`src/rtl/saradc_sar_pkg.sv`:
```
// Shared types and default sizing for the SAR ADC successive-approximation controller.
package saradc_sar_pkg;

    localparam int SAR_NBITS = 7;
    localparam int SAR_NSAMP = 4;

    typedef enum logic [2:0] {
        ST_IDLE   = 3'd0,
        ST_SAMPLE = 3'd1,
        ST_GAP    = 3'd2,
        ST_HOLD   = 3'd3,
        ST_BRK    = 3'd4,
        ST_TRY    = 3'd5,
        ST_FIN    = 3'd6
    } sar_state_e;

    // Switch-register update requested on the edge entering the named phase.
    typedef enum logic [2:0] {
        SW_NONE  = 3'd0,
        SW_CLEAR = 3'd1,
        SW_HOLD  = 3'd2,
        SW_BRK   = 3'd3,
        SW_TRY   = 3'd4,
        SW_FIN   = 3'd5,
        SW_IDLE  = 3'd6
    } sw_op_e;

endpackage

```
`src/rtl/saradc_sar_switchreg.sv`:
```
// LSB CDAC switch registers (CRH/CRL) and the decision vector; every update
// opens one side of a bit before the opposite side is closed.
module saradc_sar_switchreg
    import saradc_sar_pkg::*;
#(
    parameter int NBITS = SAR_NBITS,
    parameter int BW    = (NBITS > 1) ? $clog2(NBITS) : 1
) (
    input  logic             clk,
    input  logic             rst_n,
    input  sw_op_e           op_i,
    input  logic [BW-1:0]    idx_i,
    input  logic             comp_i,
    output logic [NBITS-1:0] crh_o,
    output logic [NBITS-1:0] crl_o,
    output logic [NBITS-1:0] dec_o
);

    localparam logic [BW-1:0] IDX_TOP = BW'(NBITS - 1);
    localparam logic [BW-1:0] IDX_ONE = BW'(1);

    logic [NBITS-1:0] crh_q, crh_d;
    logic [NBITS-1:0] crl_q, crl_d;
    logic [NBITS-1:0] dec_q, dec_d;
    logic [BW-1:0]    prev_s;

    assign prev_s = idx_i + IDX_ONE;

    // Next switch state; comp_i is the decision of the TRY that ends on this edge.
    always_comb begin
        crh_d = crh_q;
        crl_d = crl_q;
        dec_d = dec_q;
        case (op_i)
            SW_NONE: begin
            end
            SW_CLEAR: begin
                crh_d = '0;
                crl_d = '0;
            end
            SW_HOLD: begin
                crl_d = '1;
            end
            SW_BRK: begin
                crl_d[idx_i] = 1'b0;
                if (idx_i != IDX_TOP) begin
                    dec_d[prev_s] = comp_i;
                    if (!comp_i) begin
                        crh_d[prev_s] = 1'b0;
                    end else begin
                        crh_d[prev_s] = crh_q[prev_s];
                    end
                end else begin
                    dec_d = dec_q;
                end
            end
            SW_TRY: begin
                crh_d[idx_i] = 1'b1;
                if ((idx_i != IDX_TOP) && !dec_q[prev_s]) begin
                    crl_d[prev_s] = 1'b1;
                end else begin
                    crl_d = crl_d;
                end
            end
            SW_FIN: begin
                dec_d[0] = comp_i;
                if (!comp_i) begin
                    crh_d[0] = 1'b0;
                end else begin
                    crh_d[0] = crh_q[0];
                end
            end
            SW_IDLE: begin
                if (!dec_q[0]) begin
                    crl_d[0] = 1'b1;
                end else begin
                    crl_d[0] = crl_q[0];
                end
            end
            default: begin
                crh_d = crh_q;
            end
        endcase
    end

    // Switch and decision state registers.
    always_ff @(posedge clk or negedge rst_n) begin
        if (!rst_n) begin
            crh_q <= '0;
            crl_q <= '0;
            dec_q <= '0;
        end else begin
            crh_q <= crh_d;
            crl_q <= crl_d;
            dec_q <= dec_d;
        end
    end

    assign crh_o = crh_q;
    assign crl_o = crl_q;
    assign dec_o = dec_q;

endmodule

```
`src/rtl/saradc_sar_logic.sv`:
```
// SAR conversion sequencer: sample/gap/hold phases, per-bit BRK/TRY trials,
// registered CPRE/CHOLD/strobes and combinational complement outputs.
module saradc_sar_logic
    import saradc_sar_pkg::*;
#(
    parameter int NBITS = SAR_NBITS,
    parameter int NSAMP = SAR_NSAMP
) (
    input  logic             clk,
    input  logic             rst_n,
    input  logic             start_i,
    input  logic             comp_i,
    output logic             cpre_o,
    output logic             cpreb_o,
    output logic             chold_o,
    output logic             choldb_o,
    output logic [NBITS-1:0] crh_o,
    output logic [NBITS-1:0] crhb_o,
    output logic [NBITS-1:0] crl_o,
    output logic [NBITS-1:0] crlb_o,
    output logic             comp_en_o,
    output logic [NBITS-1:0] dout_o,
    output logic             done_o,
    output logic             busy_o
);

    localparam int BW = (NBITS > 1) ? $clog2(NBITS) : 1;
    localparam int SW = $clog2(NSAMP + 1);
    localparam logic [BW-1:0] BIT_TOP   = BW'(NBITS - 1);
    localparam logic [BW-1:0] BIT_ONE   = BW'(1);
    localparam logic [SW-1:0] SAMP_ONE  = SW'(1);
    localparam logic [SW-1:0] SAMP_LAST = SW'(NSAMP);

    sar_state_e       state_q, state_d;
    logic [BW-1:0]    bit_q, bit_d;
    logic [SW-1:0]    samp_q, samp_d;
    logic             cpre_q, cpre_d;
    logic             chold_q, chold_d;
    logic             comp_en_q, comp_en_d;
    logic             busy_q, busy_d;
    logic             done_q, done_d;
    logic [NBITS-1:0] dout_q, dout_d;
    sw_op_e           sw_op_s;
    logic [NBITS-1:0] crh_s, crl_s, dec_s;

    // Next-state, counters and registered-output updates.
    always_comb begin
        state_d = state_q;
        bit_d   = bit_q;
        samp_d  = samp_q;
        cpre_d  = cpre_q;
        chold_d = chold_q;
        done_d  = 1'b0;
        dout_d  = dout_q;
        sw_op_s = SW_NONE;
        case (state_q)
            ST_IDLE: begin
                if (start_i) begin
                    state_d = ST_SAMPLE;
                    samp_d  = SAMP_ONE;
                    cpre_d  = 1'b1;
                    chold_d = 1'b0;
                    sw_op_s = SW_CLEAR;
                end else begin
                    cpre_d  = 1'b0;
                    chold_d = 1'b0;
                end
            end
            ST_SAMPLE: begin
                if (samp_q == SAMP_LAST) begin
                    state_d = ST_GAP;
                    cpre_d  = 1'b0;
                end else begin
                    samp_d = samp_q + SAMP_ONE;
                end
            end
            ST_GAP: begin
                state_d = ST_HOLD;
                chold_d = 1'b1;
                sw_op_s = SW_HOLD;
            end
            ST_HOLD: begin
                state_d = ST_BRK;
                bit_d   = BIT_TOP;
                sw_op_s = SW_BRK;
            end
            ST_BRK: begin
                state_d = ST_TRY;
                sw_op_s = SW_TRY;
            end
            ST_TRY: begin
                if (bit_q == '0) begin
                    state_d   = ST_FIN;
                    sw_op_s   = SW_FIN;
                    done_d    = 1'b1;
                    dout_d    = dec_s;
                    dout_d[0] = comp_i;
                end else begin
                    state_d = ST_BRK;
                    bit_d   = bit_q - BIT_ONE;
                    sw_op_s = SW_BRK;
                end
            end
            ST_FIN: begin
                state_d = ST_IDLE;
                chold_d = 1'b0;
                sw_op_s = SW_IDLE;
            end
            default: begin
                state_d = ST_IDLE;
                cpre_d  = 1'b0;
                chold_d = 1'b0;
            end
        endcase
        comp_en_d = (state_d == ST_TRY);
        busy_d    = (state_d != ST_IDLE);
    end

    // Sequencer state and registered control outputs.
    always_ff @(posedge clk or negedge rst_n) begin
        if (!rst_n) begin
            state_q   <= ST_IDLE;
            bit_q     <= '0;
            samp_q    <= '0;
            cpre_q    <= 1'b0;
            chold_q   <= 1'b0;
            comp_en_q <= 1'b0;
            busy_q    <= 1'b0;
            done_q    <= 1'b0;
            dout_q    <= '0;
        end else begin
            state_q   <= state_d;
            bit_q     <= bit_d;
            samp_q    <= samp_d;
            cpre_q    <= cpre_d;
            chold_q   <= chold_d;
            comp_en_q <= comp_en_d;
            busy_q    <= busy_d;
            done_q    <= done_d;
            dout_q    <= dout_d;
        end
    end

    saradc_sar_switchreg #(
        .NBITS (NBITS),
        .BW    (BW)
    ) u_switchreg (
        .clk    (clk),
        .rst_n  (rst_n),
        .op_i   (sw_op_s),
        .idx_i  (bit_d),
        .comp_i (comp_i),
        .crh_o  (crh_s),
        .crl_o  (crl_s),
        .dec_o  (dec_s)
    );

    assign cpre_o    = cpre_q;
    assign cpreb_o   = ~cpre_q;
    assign chold_o   = chold_q;
    assign choldb_o  = ~chold_q;
    assign crh_o     = crh_s;
    assign crhb_o    = ~crh_s;
    assign crl_o     = crl_s;
    assign crlb_o    = ~crl_s;
    assign comp_en_o = comp_en_q;
    assign dout_o    = dout_q;
    assign done_o    = done_q;
    assign busy_o    = busy_q;

endmodule
```
`config.mk`:
```
export PLATFORM = ihp-sg13g2
export DESIGN_NAME = saradc_sar_logic
export DESIGN_NICKNAME = d
export VERILOG_FILES = /design/src/rtl/saradc_sar_pkg.sv /design/src/rtl/saradc_sar_switchreg.sv /design/src/rtl/saradc_sar_logic.sv
export SDC_FILE = /design/constraint.sdc
export NUM_CORES = 1
export LEC_CHECK = 0
export ABC_AREA = 1
export ABC_CLOCK_PERIOD_IN_PS = 1800
export BUFFER_PORTS_ARGS = -buffer_cell sg13g2_buf_1
export CORE_ASPECT_RATIO = 1.25
export CORE_MARGIN = 20
export CORE_UTILIZATION = 56
export CTS_CLUSTER_SIZE = 7
export DETAILED_ROUTE_END_ITERATION = 16
export PLACE_DENSITY = 0.81
export SYNTH_ARGS = -nofsm -noshare
export SYNTH_HDL_FRONTEND = slang
export SYNTH_HIERARCHICAL = 1
export SYNTH_SLANG_ARGS = --single-unit
```
`constraint.sdc`:
```
create_clock -name clk -period 1.8 [get_ports clk]
set_clock_uncertainty 0.05 [all_clocks]
set_input_delay 0.27 -clock clk [delete_from_list [all_inputs] [get_ports clk]]
set_output_delay 0.27 -clock clk [all_outputs]
set_load 0.01 [all_outputs]
```
==> out/qor.txt <==
Hold Crit Class -> reg2reg
Final worst-path cycle share -> 93.4%
IO Pins -> 46
Final min period -> 1.68 ns
Final Slew Violations -> 0
Worst reg2reg setup slack -> 0.12 ns
Critical Path AT -> 1.74 ns
Cell Area, Synth -> 0.00419 mm2
Worst-case reg-to-reg path depth -> 13
Hold path start -> samp_q[0]$_DFFE_PN0P_
Worst setup EP type -> register
Syn Inst Count -> 296
Net Sw Frac -> 35.0%
Sequential element share of the synthesized area -> 49.1%
Initial antenna violation count -> 0
Pwr dens -> 850 mW/mm2
Core area -> 0.00697 mm2
Nets -> 387
HPWL after DPL -> 6.20 mm
Max_slew headroom -> 89.3%
Status -> completed
First-pass GRT wire length -> 12.3 mm
Worst R2R End -> u_switchreg/crl_o[2]$_DFFE_PN0P_
GRT Overall Usage -> 7.03%
Max-fanout violation count -> 0
Final WL -> 8.09 mm
CTS Hold Bufs -> 0
Die width -> 117 um
#FFs+latches synth -> 42
Root Driver -> buf_4
Final setup vio count -> 0
Die area -> 0.0160 mm2
Avg Inst Size Synth -> 14.2 um2
CTS tree -> built
Leakage power -> 149 nW
Share of power burned in combinational logic -> 43.5%
Layout cell share with drive strength beyond 1 -> 11.6%
Area Growth Syn to Fin -> 17.4%
Antenna viol nets, final -> 0
Total number of vias -> 2,161
Clock Sinks -> 42
Buffers added on ports -> 45
Design area -> 0.00492 mm2
Synth warn -> 4
Startpoint types -> register
GRT overflow -> 0
FMAX -> 595 MHz
CP Launch Point -> bit_q[0]$_DFF_PN0_
Skew-Pair Late Insertion Delay -> 0.23 ns
Die H -> 137 um
Taps Inserted -> 0
Max Cap Violations -> 0
Hold Crit Depth -> 1
Hold slack -> 0.255 ns
Setup Crit Path Kind -> reg2reg
CTS clk-pin slew, worst paths -> 0.04 ns
Final Hold Fails -> 0
Commonest non-fill, non-tap cell in the layout -> nand2_1
H-tree lvl count -> 3
Syn nets -> 300
Vias in the first global route -> 2,029
CP Max Fanout -> 8
Wire per inst -> 20.9 um
# DRC -> 0
Worst VDD drop -> 15,000 uV
N_diodes -> 0
Synth cell types -> 25
Sw power -> 1.46 mW
TritonRoute pass-1 iters -> 4
Slew @ Worst Pin -> 0.268 ns
Via density -> 5.58
Drt first-iter violations -> 116
Final RePlAce weighted congestion -> 0.499
Worst r2r src -> bit_q[0]$_DFF_PN0_
Cell Area, Placed -> 0.00458 mm2
Initial core utilization -> 60.2%
CTS buffer count -> 9
Register share of total power -> 47.0%
Clk pwr share -> 9.6%
Internal power -> 2.72 mW
CTS max path bufs -> 2
Site Rows -> 24
Most frequent cells in the layout -> nand2_1 (73), buf_1 (72), inv_1 (45)
CP required -> 1.86 ns
Hold endpoint -> samp_q[0]$_DFFE_PN0P_
Largest net degree at the start of global routing -> 9
[logic make-up (layout without fill, tap and decap cells)]
logic type             count (synthesis)  after routing  share of synthesized area [%]
multiplexers                           7              7                           3.03
buffers and inverters                 55            146                           9.52
XOR/XNOR                               2              2                          0.693
AND/OR/NAND/NOR                      158            158                           30.6
flip-flops                            42             42                           49.1
AO/OA/AOI/OAI                         32             32                           7.01
[area by class of cell]
class | count | area (um2)
clock buffer | 9 | 131
clock inverter | 6 | 32.7
fill | 358 | 2040
inverter | 49 | 299
multi-input combinational | 199 | 1770
sequential | 42 | 2060
timing repair buffer | 82 | 633
[stage by stage]
step | instances | TNS (ns) | util (%) | power [mW] | worst slack, ns
after floorplan | 296 | 0 | - | 3.16 | 0.194
after global placement | 357 | 0 | 65.7 | 3.56 | 0.00321
after detailed placement | 357 | -0.697 | 65.7 | 3.61 | -0.125
after CTS | 379 | 0 | 68.9 | 4.09 | 0.0163
after global routing | 387 | -0.192 | 70.7 | 4.48 | -0.0407
final | 387 | 0 | 70.7 | 4.19 | 0.118
[what timing repair did]
action,4_1_cts,5_1_grt
setup buffers,7,8
pin swaps,4,6
gates resized for setup,1,16
endpoints found under the setup margin,6,14
endpoints found under the hold margin,0,0
[synth_stat cells (all sizes together)]
library cell  instances  area (um2)
buf                   6         103
nand3                23         209
xor2                  1        14.5
o21ai                16         145
nor2b                 3        27.2
nand2                78         573
a22oi                 2        21.7
a21oi                14         127
nor2                 32         240
nor3                  5        59.9
xnor2                 1        14.5
nand4                 7        76.2
nand2b                9        87.1
nand3b                1        12.7
dfrbpq               42        2060
mux2                  7         127
inv                  49         296
[sequential cells by signal, indices dropped and copies added (netlist names)]
name               flops
dout_o                 7
bit_q                  3
comp_en_o              1
cpre_o                 1
state_q                3
samp_q                 3
u_switchreg/crh_o      7
busy_o                 1
u_switchreg/dec_o      7
u_switchreg/crl_o      7
done_o                 1
chold_o                1
[how the worst max path moves through the flow]
| stage | end | slack (ns) | depth (start not counted) |
|---|---|---|---|
| 2_1_floorplan | u_switchreg/crl_o[1]$_DFFE_PN0P_ | 0.19 | 16 |
| 3_3_place_gp | u_switchreg/crl_o[6]$_DFFE_PN0P_ | 0.003 | 12 |
| 3_5_place_dp | u_switchreg/crl_o[2]$_DFFE_PN0P_ | -0.12 | 12 |
| 4_1_cts | u_switchreg/crl_o[1]$_DFFE_PN0P_ | 0.02 | 12 |
| 5_1_grt | u_switchreg/crl_o[1]$_DFFE_PN0P_ | -0.04 | 18 |
| 6_report | u_switchreg/crl_o[2]$_DFFE_PN0P_ | 0.12 | 13 |
[worst max-delay path: stages, from the launching register on]
cell and delay, ns:
dfrbpq_1 0.24, nor3_2 0.15, nand2b_2 0.14, nand3b_1 0.16, inv_4 0.05, nand2_2 0.07
nor2_2 0.11, inv_2 0.09, buf_1 0.13, nor2_1 0.11, nor2_1 0.05, nand2_1 0.05
nand4_1 0.11, nand2_1 0.05
[power groups by stage]
stage / logic (mW) / clock network, mW / registers, mW
2_1_floorplan: 1.17 / 0 / 2.00
3_3_place_gp: 1.59 / 0 / 1.97
3_5_place_dp: 1.64 / 0 / 1.98
4_1_cts: 1.71 / 0.414 / 1.96
5_1_grt: 2.02 / 0.457 / 2.00
6_report: 1.82 / 0.400 / 1.97
[layer usage]
| metal | GRT usage (%) | wire length [um] | part of all wire, % |
|---|---|---|---|
| Metal2 | 19.5 | 4500 | 56 |
| Metal5 | 0 | 0 | 0 |
| Metal3 | 10.0 | 3230 | 40 |
| Metal4 | 0 | 362 | 4.5 |
No activity file was read; power rests on OpenSTA's default activity.
